### src/rtl/reorder_buffer_pkg.sv
// Shared ROB types: tag type, NON_DEPENDENT tag, entry-type encodings, depth/width constants.
// Latency: n/a (types and pure helper functions only).
// Backpressure: n/a.
package reorder_buffer_pkg;

    localparam int ROB_DEPTH = 16;
    localparam int ROB_ID_W  = 5;
    localparam int XLEN      = 32;
    localparam int IDX_W     = $clog2(ROB_DEPTH);

    typedef logic [ROB_ID_W-1:0] ROB_ID_TYPE;
    typedef logic [IDX_W-1:0]    rob_idx_t;

    localparam ROB_ID_TYPE NON_DEPENDENT = '0;

    typedef enum logic [1:0] {
        TYPE_REG    = 2'd0,
        TYPE_BRANCH = 2'd1,
        TYPE_STORE  = 2'd2,
        TYPE_RSVD   = 2'd3
    } entry_type_t;

    typedef struct packed {
        logic            busy;
        logic            ready;
        entry_type_t     typ;
        logic [4:0]      rd;
        logic [XLEN-1:0] pc;
        logic            pred;
        logic [XLEN-1:0] value;
        logic            taken;
        logic [XLEN-1:0] target;
    } rob_entry_t;

    // Tags are 1-based: entry index i carries ID i+1; 0 and IDs past the depth never match.
    function automatic logic id_in_range(input ROB_ID_TYPE id);
        return (id != NON_DEPENDENT) && (id <= ROB_ID_TYPE'(ROB_DEPTH));
    endfunction

    function automatic rob_idx_t id_to_idx(input ROB_ID_TYPE id);
        ROB_ID_TYPE m1;
        m1 = id - ROB_ID_TYPE'(1);
        return m1[IDX_W-1:0];
    endfunction

    function automatic rob_idx_t ptr_inc(input rob_idx_t p);
        return (p == rob_idx_t'(ROB_DEPTH - 1)) ? '0 : p + rob_idx_t'(1);
    endfunction

endpackage

### src/rtl/reorder_buffer_if.sv
// ROB bus: dispatcher alloc, operand queries, CDB broadcast and commit/flush outputs.
// Latency: wires only.
// Backpressure: rob_full is the only stall; the dispatcher must hold alloc while it is set.
interface reorder_buffer_if;
    import reorder_buffer_pkg::*;

    logic             alloc_valid;
    logic [1:0]       alloc_type;
    logic [4:0]       alloc_rd;
    logic [XLEN-1:0]  alloc_pc;
    logic             alloc_pred_taken;
    ROB_ID_TYPE       alloc_id;
    logic             rob_full;

    ROB_ID_TYPE       query_id1;
    ROB_ID_TYPE       query_id2;
    logic             query_rdy1;
    logic             query_rdy2;
    logic [XLEN-1:0]  query_val1;
    logic [XLEN-1:0]  query_val2;

    logic             cdb_valid;
    ROB_ID_TYPE       cdb_id;
    logic [XLEN-1:0]  cdb_value;
    logic             cdb_taken;
    logic [XLEN-1:0]  cdb_target;

    logic             commit_reg_en;
    logic [4:0]       commit_rd;
    ROB_ID_TYPE       commit_id;
    logic [XLEN-1:0]  commit_value;
    logic             commit_store_en;
    logic             mispredict;
    logic [XLEN-1:0]  redirect_pc;

    modport master (
        output alloc_valid, alloc_type, alloc_rd, alloc_pc, alloc_pred_taken,
        output query_id1, query_id2,
        output cdb_valid, cdb_id, cdb_value, cdb_taken, cdb_target,
        input  alloc_id, rob_full, query_rdy1, query_rdy2, query_val1, query_val2,
        input  commit_reg_en, commit_rd, commit_id, commit_value, commit_store_en,
        input  mispredict, redirect_pc
    );

    modport slave (
        input  alloc_valid, alloc_type, alloc_rd, alloc_pc, alloc_pred_taken,
        input  query_id1, query_id2,
        input  cdb_valid, cdb_id, cdb_value, cdb_taken, cdb_target,
        output alloc_id, rob_full, query_rdy1, query_rdy2, query_val1, query_val2,
        output commit_reg_en, commit_rd, commit_id, commit_value, commit_store_en,
        output mispredict, redirect_pc
    );

endinterface

### src/rtl/reorder_buffer_query_port.sv
// Operand tag lookup into the ROB (module rob_query_port); NON_DEPENDENT never reports ready.
// Latency: combinational; with ROB_CDB_BYPASS_EN a same-cycle CDB hit is forwarded.
// Backpressure: none.
module rob_query_port
    import reorder_buffer_pkg::*;
(
    input  logic [ROB_DEPTH-1:0] busy,
    input  logic [ROB_DEPTH-1:0] ready,
    input  logic [XLEN-1:0]      value [ROB_DEPTH],
    input  ROB_ID_TYPE           query_id,
    input  logic                 cdb_valid,
    input  ROB_ID_TYPE           cdb_id,
    input  logic [XLEN-1:0]      cdb_value,
    output logic                 query_rdy,
    output logic [XLEN-1:0]      query_val
);

    rob_idx_t idx;
    logic     hit;

    always_comb begin
        idx       = id_to_idx(query_id);
        hit       = id_in_range(query_id) && busy[idx];
        query_rdy = hit && ready[idx];
        query_val = id_in_range(query_id) ? value[idx] : '0;
`ifdef ROB_CDB_BYPASS_EN
        if (hit && cdb_valid && (cdb_id == query_id)) begin
            query_rdy = 1'b1;
            query_val = cdb_value;
        end
`endif
    end

`ifndef ROB_CDB_BYPASS_EN
    logic unused_cdb;
    assign unused_cdb = ^{cdb_valid, cdb_id, cdb_value};
`endif

endmodule

### src/rtl/reorder_buffer.sv
// In-order retirement queue: alloc at tail, CDB marks done, one head retirement per cycle.
// Latency: commit outputs registered (edge after the entry is ready); ROB_CDB_BYPASS_EN adds query forwarding.
// Backpressure: rob_full refuses alloc; rdy=0 freezes all state; mispredict flushes and drops alloc/CDB for one cycle.
module reorder_buffer
    import reorder_buffer_pkg::*;
(
    input  logic              clk,
    input  logic              rst_n,
    input  logic              rdy,
    reorder_buffer_if.slave   rob
);

    rob_entry_t            ent [ROB_DEPTH];
    rob_idx_t              head;
    rob_idx_t              tail;
    logic [IDX_W:0]        count;

    logic [ROB_DEPTH-1:0]  busy_vec;
    logic [ROB_DEPTH-1:0]  ready_vec;
    logic [XLEN-1:0]       value_vec [ROB_DEPTH];

    rob_entry_t            hd;
    rob_idx_t              cdb_idx;
    logic                  do_alloc;
    logic                  do_commit;
    logic                  do_cdb;
    logic                  is_misp;

    always_comb begin
        for (int i = 0; i < ROB_DEPTH; i++) begin
            busy_vec[i]  = ent[i].busy;
            ready_vec[i] = ent[i].ready;
            value_vec[i] = ent[i].value;
        end
    end

    assign rob.rob_full = (count == (IDX_W+1)'(ROB_DEPTH));
    assign rob.alloc_id = ROB_ID_TYPE'(tail) + ROB_ID_TYPE'(1);

    // Readiness is the pre-edge value, so a CDB write to the head retires one cycle later.
    always_comb begin
        hd        = ent[head];
        cdb_idx   = id_to_idx(rob.cdb_id);
        do_alloc  = rdy && rob.alloc_valid && !rob.rob_full && !rob.mispredict;
        do_commit = rdy && hd.busy && hd.ready;
        do_cdb    = rdy && rob.cdb_valid && !rob.mispredict &&
                    id_in_range(rob.cdb_id) && ent[cdb_idx].busy;
        is_misp   = do_commit && (hd.typ == TYPE_BRANCH) && (hd.taken != hd.pred);
    end

    always_ff @(posedge clk) begin
        if (!rst_n) begin
            for (int i = 0; i < ROB_DEPTH; i++) ent[i] <= '0;
            head                <= '0;
            tail                <= '0;
            count               <= '0;
            rob.commit_reg_en   <= 1'b0;
            rob.commit_rd       <= '0;
            rob.commit_id       <= '0;
            rob.commit_value    <= '0;
            rob.commit_store_en <= 1'b0;
            rob.mispredict      <= 1'b0;
            rob.redirect_pc     <= '0;
        end else if (rdy) begin
            rob.commit_reg_en   <= 1'b0;
            rob.commit_store_en <= 1'b0;
            rob.mispredict      <= 1'b0;

            if (do_cdb) begin
                ent[cdb_idx].ready  <= 1'b1;
                ent[cdb_idx].value  <= rob.cdb_value;
                ent[cdb_idx].taken  <= rob.cdb_taken;
                ent[cdb_idx].target <= rob.cdb_target;
            end

            if (do_alloc) begin
                ent[tail].busy   <= 1'b1;
                ent[tail].ready  <= 1'b0;
                ent[tail].typ    <= entry_type_t'(rob.alloc_type);
                ent[tail].rd     <= rob.alloc_rd;
                ent[tail].pc     <= rob.alloc_pc;
                ent[tail].pred   <= rob.alloc_pred_taken;
                tail             <= ptr_inc(tail);
            end

            if (do_commit) begin
                ent[head].busy   <= 1'b0;
                head             <= ptr_inc(head);
                rob.commit_id    <= ROB_ID_TYPE'(head) + ROB_ID_TYPE'(1);
                rob.commit_rd    <= hd.rd;
                rob.commit_value <= hd.value;
                if (hd.typ == TYPE_STORE)
                    rob.commit_store_en <= 1'b1;
                else if (hd.typ != TYPE_BRANCH)
                    rob.commit_reg_en <= (hd.rd != 5'd0);
            end

            count <= count + (IDX_W+1)'(do_alloc) - (IDX_W+1)'(do_commit);

            // Flush wins over everything above, including a same-cycle younger alloc.
            if (is_misp) begin
                for (int i = 0; i < ROB_DEPTH; i++) begin
                    ent[i].busy  <= 1'b0;
                    ent[i].ready <= 1'b0;
                end
                head            <= '0;
                tail            <= '0;
                count           <= '0;
                rob.mispredict  <= 1'b1;
                rob.redirect_pc <= hd.taken ? hd.target : hd.pc + XLEN'(4);
            end
        end
    end

    rob_query_port u_query1 (
        .busy      (busy_vec),
        .ready     (ready_vec),
        .value     (value_vec),
        .query_id  (rob.query_id1),
        .cdb_valid (rob.cdb_valid),
        .cdb_id    (rob.cdb_id),
        .cdb_value (rob.cdb_value),
        .query_rdy (rob.query_rdy1),
        .query_val (rob.query_val1)
    );

    rob_query_port u_query2 (
        .busy      (busy_vec),
        .ready     (ready_vec),
        .value     (value_vec),
        .query_id  (rob.query_id2),
        .cdb_valid (rob.cdb_valid),
        .cdb_id    (rob.cdb_id),
        .cdb_value (rob.cdb_value),
        .query_rdy (rob.query_rdy2),
        .query_val (rob.query_val2)
    );

endmodule

### src/flat_wrapper.sv
// flat-port wrapper written by rule: the top's interface ports become plain ports
module reorder_buffer_flat import reorder_buffer_pkg::*;
  (clk, rst_n, rdy, rob_alloc_valid, rob_alloc_type, rob_alloc_rd, rob_alloc_pc, rob_alloc_pred_taken, rob_query_id1, rob_query_id2, rob_cdb_valid, rob_cdb_id, rob_cdb_value, rob_cdb_taken, rob_cdb_target, rob_alloc_id, rob_rob_full, rob_query_rdy1, rob_query_rdy2, rob_query_val1, rob_query_val2, rob_commit_reg_en, rob_commit_rd, rob_commit_id, rob_commit_value, rob_commit_store_en, rob_mispredict, rob_redirect_pc);
  reorder_buffer_if rob_i ();
  input  logic clk;
  input  logic rst_n;
  input  logic rdy;
  input wire logic [$bits(rob_i.alloc_valid)-1:0] rob_alloc_valid;
  input wire logic [$bits(rob_i.alloc_type)-1:0] rob_alloc_type;
  input wire logic [$bits(rob_i.alloc_rd)-1:0] rob_alloc_rd;
  input wire logic [$bits(rob_i.alloc_pc)-1:0] rob_alloc_pc;
  input wire logic [$bits(rob_i.alloc_pred_taken)-1:0] rob_alloc_pred_taken;
  input wire logic [$bits(rob_i.query_id1)-1:0] rob_query_id1;
  input wire logic [$bits(rob_i.query_id2)-1:0] rob_query_id2;
  input wire logic [$bits(rob_i.cdb_valid)-1:0] rob_cdb_valid;
  input wire logic [$bits(rob_i.cdb_id)-1:0] rob_cdb_id;
  input wire logic [$bits(rob_i.cdb_value)-1:0] rob_cdb_value;
  input wire logic [$bits(rob_i.cdb_taken)-1:0] rob_cdb_taken;
  input wire logic [$bits(rob_i.cdb_target)-1:0] rob_cdb_target;
  output wire logic [$bits(rob_i.alloc_id)-1:0] rob_alloc_id;
  output wire logic [$bits(rob_i.rob_full)-1:0] rob_rob_full;
  output wire logic [$bits(rob_i.query_rdy1)-1:0] rob_query_rdy1;
  output wire logic [$bits(rob_i.query_rdy2)-1:0] rob_query_rdy2;
  output wire logic [$bits(rob_i.query_val1)-1:0] rob_query_val1;
  output wire logic [$bits(rob_i.query_val2)-1:0] rob_query_val2;
  output wire logic [$bits(rob_i.commit_reg_en)-1:0] rob_commit_reg_en;
  output wire logic [$bits(rob_i.commit_rd)-1:0] rob_commit_rd;
  output wire logic [$bits(rob_i.commit_id)-1:0] rob_commit_id;
  output wire logic [$bits(rob_i.commit_value)-1:0] rob_commit_value;
  output wire logic [$bits(rob_i.commit_store_en)-1:0] rob_commit_store_en;
  output wire logic [$bits(rob_i.mispredict)-1:0] rob_mispredict;
  output wire logic [$bits(rob_i.redirect_pc)-1:0] rob_redirect_pc;
  assign rob_i.alloc_valid = rob_alloc_valid;
  assign rob_i.alloc_type = rob_alloc_type;
  assign rob_i.alloc_rd = rob_alloc_rd;
  assign rob_i.alloc_pc = rob_alloc_pc;
  assign rob_i.alloc_pred_taken = rob_alloc_pred_taken;
  assign rob_i.query_id1 = rob_query_id1;
  assign rob_i.query_id2 = rob_query_id2;
  assign rob_i.cdb_valid = rob_cdb_valid;
  assign rob_i.cdb_id = rob_cdb_id;
  assign rob_i.cdb_value = rob_cdb_value;
  assign rob_i.cdb_taken = rob_cdb_taken;
  assign rob_i.cdb_target = rob_cdb_target;
  assign rob_alloc_id = rob_i.alloc_id;
  assign rob_rob_full = rob_i.rob_full;
  assign rob_query_rdy1 = rob_i.query_rdy1;
  assign rob_query_rdy2 = rob_i.query_rdy2;
  assign rob_query_val1 = rob_i.query_val1;
  assign rob_query_val2 = rob_i.query_val2;
  assign rob_commit_reg_en = rob_i.commit_reg_en;
  assign rob_commit_rd = rob_i.commit_rd;
  assign rob_commit_id = rob_i.commit_id;
  assign rob_commit_value = rob_i.commit_value;
  assign rob_commit_store_en = rob_i.commit_store_en;
  assign rob_mispredict = rob_i.mispredict;
  assign rob_redirect_pc = rob_i.redirect_pc;
  reorder_buffer u_core (.clk(clk), .rst_n(rst_n), .rdy(rdy), .rob(rob_i));
endmodule
### config.mk
export PLATFORM = asap7
export DESIGN_NAME = reorder_buffer_flat
export DESIGN_NICKNAME = d
export VERILOG_FILES = /design/src/rtl/reorder_buffer_pkg.sv /design/src/rtl/reorder_buffer_if.sv /design/src/rtl/reorder_buffer_query_port.sv /design/src/rtl/reorder_buffer.sv /design/src/flat_wrapper.sv
export SDC_FILE = /design/constraint.sdc
export NUM_CORES = 2
export LEC_CHECK = 0
export ABC_CLOCK_PERIOD_IN_PS = 470
export BUFFER_PORTS_ARGS = -buffer_cell BUFx2_ASAP7_75t_R
export CORE_UTILIZATION = 63
export CORNER = BC
export DETAILED_ROUTE_END_ITERATION = 8
export GPL_ROUTABILITY_DRIVEN = 1
export PLACE_DENSITY_LB_ADDON = 0.05
export SYNTH_ARGS = -nofsm -noshare
export SYNTH_HDL_FRONTEND = slang
export SYNTH_HIERARCHICAL = 1
export SYNTH_MINIMUM_KEEP_SIZE = 0
export SYNTH_SLANG_ARGS = --single-unit
### constraint.sdc
# times in ps, capacitances in fF
create_clock -name clk -period 470 [get_ports clk]
set_clock_uncertainty 5 [all_clocks]
set_input_delay 47 -clock clk [delete_from_list [all_inputs] [get_ports clk]]
set_output_delay 47 -clock clk [all_outputs]
set_load 10 [all_outputs]
==> metrics.md <==
| Metric | Value |
|---|---|
| Routed via count | `approximately 120k` |
| Antenna-violating nets left | `0` |
| Port buffer count | `around 270` |
| Net Count, Synth | `12,500` |
| DR iter-0 viols | `3,910` |
| DRC violations left | `0` |
| WP data arrival | `536 ps` |
| DP Worst Slack | `approximately 46 ps` |
| Final TNS setup | `0 ps` |
| Critical path's top delay family | `simple AND/OR/NAND/NOR gates` |
| Synth Area per Inst | `0.116 um2` |
| CP max stage cell | `DFFHQNx3` |
| Final Hold Fails | `0` |
| DP Cell Count | `12,200` |
| Largest net degree at the start of global routing | `about 160` |
| Psw | `approximately 2.9 mW` |
| Core area | `2270 um2` |
| Area of the die | `2470 um2` |
| Critical path's largest stage delay | `71 ps` |
| Pwr dens | `8190 nW/um2` |
| Slew margin rel. | `-19.8%` |
| Non-Filler Instances | `12,700` |
| Worst Setup Start Kind | `flop` |
| Drt via density | `9.50` |
| Syn Inst Count | `12,400` |
| Worst min path class | `in2reg` |
| Clock power share | `44.0%` |
| Share of cells above drive strength 1 | `26.5%` |
| Leak Pwr | `1120 nW` |
| Hpwl dp | `27,700 um` |
| VDD IR max | `5.62 mV` |
| Clock Sink Count | `1,806` |
| Crit path buf inv count | `3` |
| Clk pin slew, worst setup/hold paths | `15 ps` |
| Gr ovfl total | `0` |
| Netlist cell types | `43` |
| Min Tclk post-route | `470 ps` |
| Max Cap Viol | `0` |
| Yosys top cell by area | `DFFHQNx1` |
| Synth Flop Type | `DFFHQNx1` |
| Postcts setup bufs | `0` |
| Reg power frac | `between 40% and 50%` |
| Ys async rst share | `0%` |
| Area share of and/or/nand/nor cells after synthesis | `24.0%` |
| Final core utilization | `65.9%` |
| Fin. max-slew vios | `about 180` |
| Most common cell after layout, fill and taps aside | `AO21x1` |
| Status | `finished with violations` |
| Area grow syn2layout | `4.00%` |
| Post-Syn Area | `approximately 1400 um2` |
| Final wirelength | `46,800 um` |
| Vias in the first global route | `102,000` |
| R2R depth | `12` |
| Final RePlAce weighted congestion | `0.654` |
| CP Class | `reg2reg` |
| Die Wd | `49.7 um` |
| CTS tree | `done` |
| Final setup violation count | `0` |
| Req. time, crit path | `537 ps` |
| # resized after CTS | `0` |
| Maximum clock insertion buffer count | `3` |
| # diodes | `0` |
| CTS H-tree lvls | `3` |
| Adder-Cell Fraction of Synth Area | `0.0142%` |
| Fillers | `12,200` |
| Num CTS Buffers | `94` |
| WHS Path Cells | `4` |
| Final setup margin | `0.373 ps` |
| Nets | `12,400` |
| Least-Margin Pin Slew | `approximately 380 ps` |
| Area fraction in compound gates after synthesis | `27.5%` |
| Commonest non-fill, non-tap cells in the layout | `AO21x1, DFFHQNx1, INVx1, AND3x1, OA211x2` |
| Critical-path cell list | `BUFx24 > BUFx24 > AND2x2 > AO21x1 > AO22x1 > NOR3x1 > OA222x2 > AND4x1 > BUFx3 > AND4x1 > XOR2x2 > AO21x1` |
| Largest family of logic cells by synthesized area | `compound AO/OA/AOI/OAI gates` |
| Sw Ratio | `23.3%` |
| Hold slack | `16.7 ps` |
| DRT Pass-1 Iters | `5` |
| Row Count | `176` |
| Sequential area share after synthesis | `36.7%` |
| Failing checks | `max-slew violations` |
| Root Driver | `BUFx16f` |
| Worst Path Max Fanout | `135` |
| Top cells by area, synth | `DFFHQNx1, AO21x1, AND3x1, OA211x2, BUFx2` |
| Fin crit share | `99.9%` |
| First-pass GRT wire length | `between 60,000 and 70,000 um` |
| Mean routed wirelength per cell | `3.67 um` |
| Unrepaired setup endpoints after global routing | `no` |
| Tot GR Track Use | `21.5%` |
| Power Internal | `9.38 mW` |
| Worst Setup End Kind | `flop` |
| CP Depth | `12` |
| Combinational Power Share | `8.2%` |
| Initial Util | `63.4%` |
| Synthesized flop and latch total | `1,806` |
| IO Pins | `274` |
| Clk Latency, worst-skew pair | `between 80 and 90 ps` |
| Area share of the largest cell type after synthesis | `between 30% and 40%` |
| Ys Warns | `35` |
| Die height | `49.7 um` |
| Peak Freq | `2130 MHz` |
| Post-synthesis xor/xnor area fraction | `0.304%` |
==> power by group through the flow <==
stage          sequential [mW]  combinational (mW)  clock (mW)
5_1_grt                   5.84                1.01        5.50
4_1_cts                   5.86               0.973        5.35
3_5_place_dp              6.05               0.907           0
2_1_floorplan             6.05               0.727           0
3_3_place_gp              6.05               0.904           0
6_report                  5.85               0.998        5.38
==> flip-flops by register name (all words and copies together), names as in the netlist, named ones only <==
register,flops
u_core/count,5
u_core/rob.redirect_pc,32
u_core/rob.commit_value,32
u_core/rob.commit_reg_en,1
u_core/rob.commit_store_en,1
u_core/rob.mispredict,1
u_core/ent,1712
u_core/tail,4
u_core/head,4
u_core/rob.commit_id,5
u_core/rob.commit_rd,5
==> kinds of logic after synthesis <==
family	Yosys count
buf+inv	2873
flops	1806
compound gates	3789
xor+xnor	27
simple gates	3915
fa+ha+maj	1
==> final cells by class <==
cell class | instances | area, um2 | share of cell area, %
clock buffers | 149 | 50.0 | 3.35
inverters | 1625 | 71.3 | 4.77
multi-input cells | 7732 | 745 | 49.9
repair buffers | 966 | 84.0 | 5.62
clock inverters | 22 | 2.90 | 0.194
well taps | 441 | 12.9 | 0.861
flip-flops and latches | 1806 | 527 | 35.3
==> worst min-delay path, stage by stage <==
cell	delay [ps]
BUFx2	10
BUFx2	16
BUFx2	22
AO21x1	18
==> worst paths after layout <==
path / slack (ps) / from / end
hold reg to reg: 37 / u_core/rob.commit_id[1]$_SDFFE_PN0P_ / u_core/rob.commit_id[1]$_SDFFE_PN0P_
hold / removal: 17 / rob_cdb_taken / u_core/ent[1][32]$_DFFE_PP_
setup / recovery: 0.4 / flop / u_core/rob.redirect_pc[28]$_SDFFE_PN0P_
setup reg to reg: 0.4 / flop / u_core/rob.redirect_pc[28]$_SDFFE_PN0P_
==> metal layers <==
metal  up-vias  routed length (um)  track usage [%]  share of wire, %
M7           -                  65            0.266              0.14
M6          14                 115            0.294              0.25
M5          57                1990             5.70               4.3
M4        1347                8570             7.56                18
M3       13100               22500             44.1                48
M2       64700               13600             47.1                29
M1       41900                   -                -                 -
==> cells in the mapped netlist (96+ instances only) <==
library cell  number
AO221x1           96
OA211x2          896
BUFx2           1134
OR2x2            167
AND2x2           534
AND3x1          1583
DFFHQNx1        1806
AO21x1          1913
OA21x2           298
INVx1           1621
OAI21x1          340
OR3x1            699
NAND2x1          816
BUFx3            100
==> stage by stage <==
stage	area, um2	power [mW]
after floorplan	1440	6.78
after global placement	1410	6.96
after detailed placement	1410	6.96
after CTS	1490	12.2
after global routing	1490	12.4
final	1490	12.2
==> what timing repair did <==
item | CTS | global route
endpoints found under the setup margin | 0 | 0
hold buffers | 373 | 0
hold endpoints to repair | 1667 | 0
No activity file was read; power rests on OpenSTA's default activity.
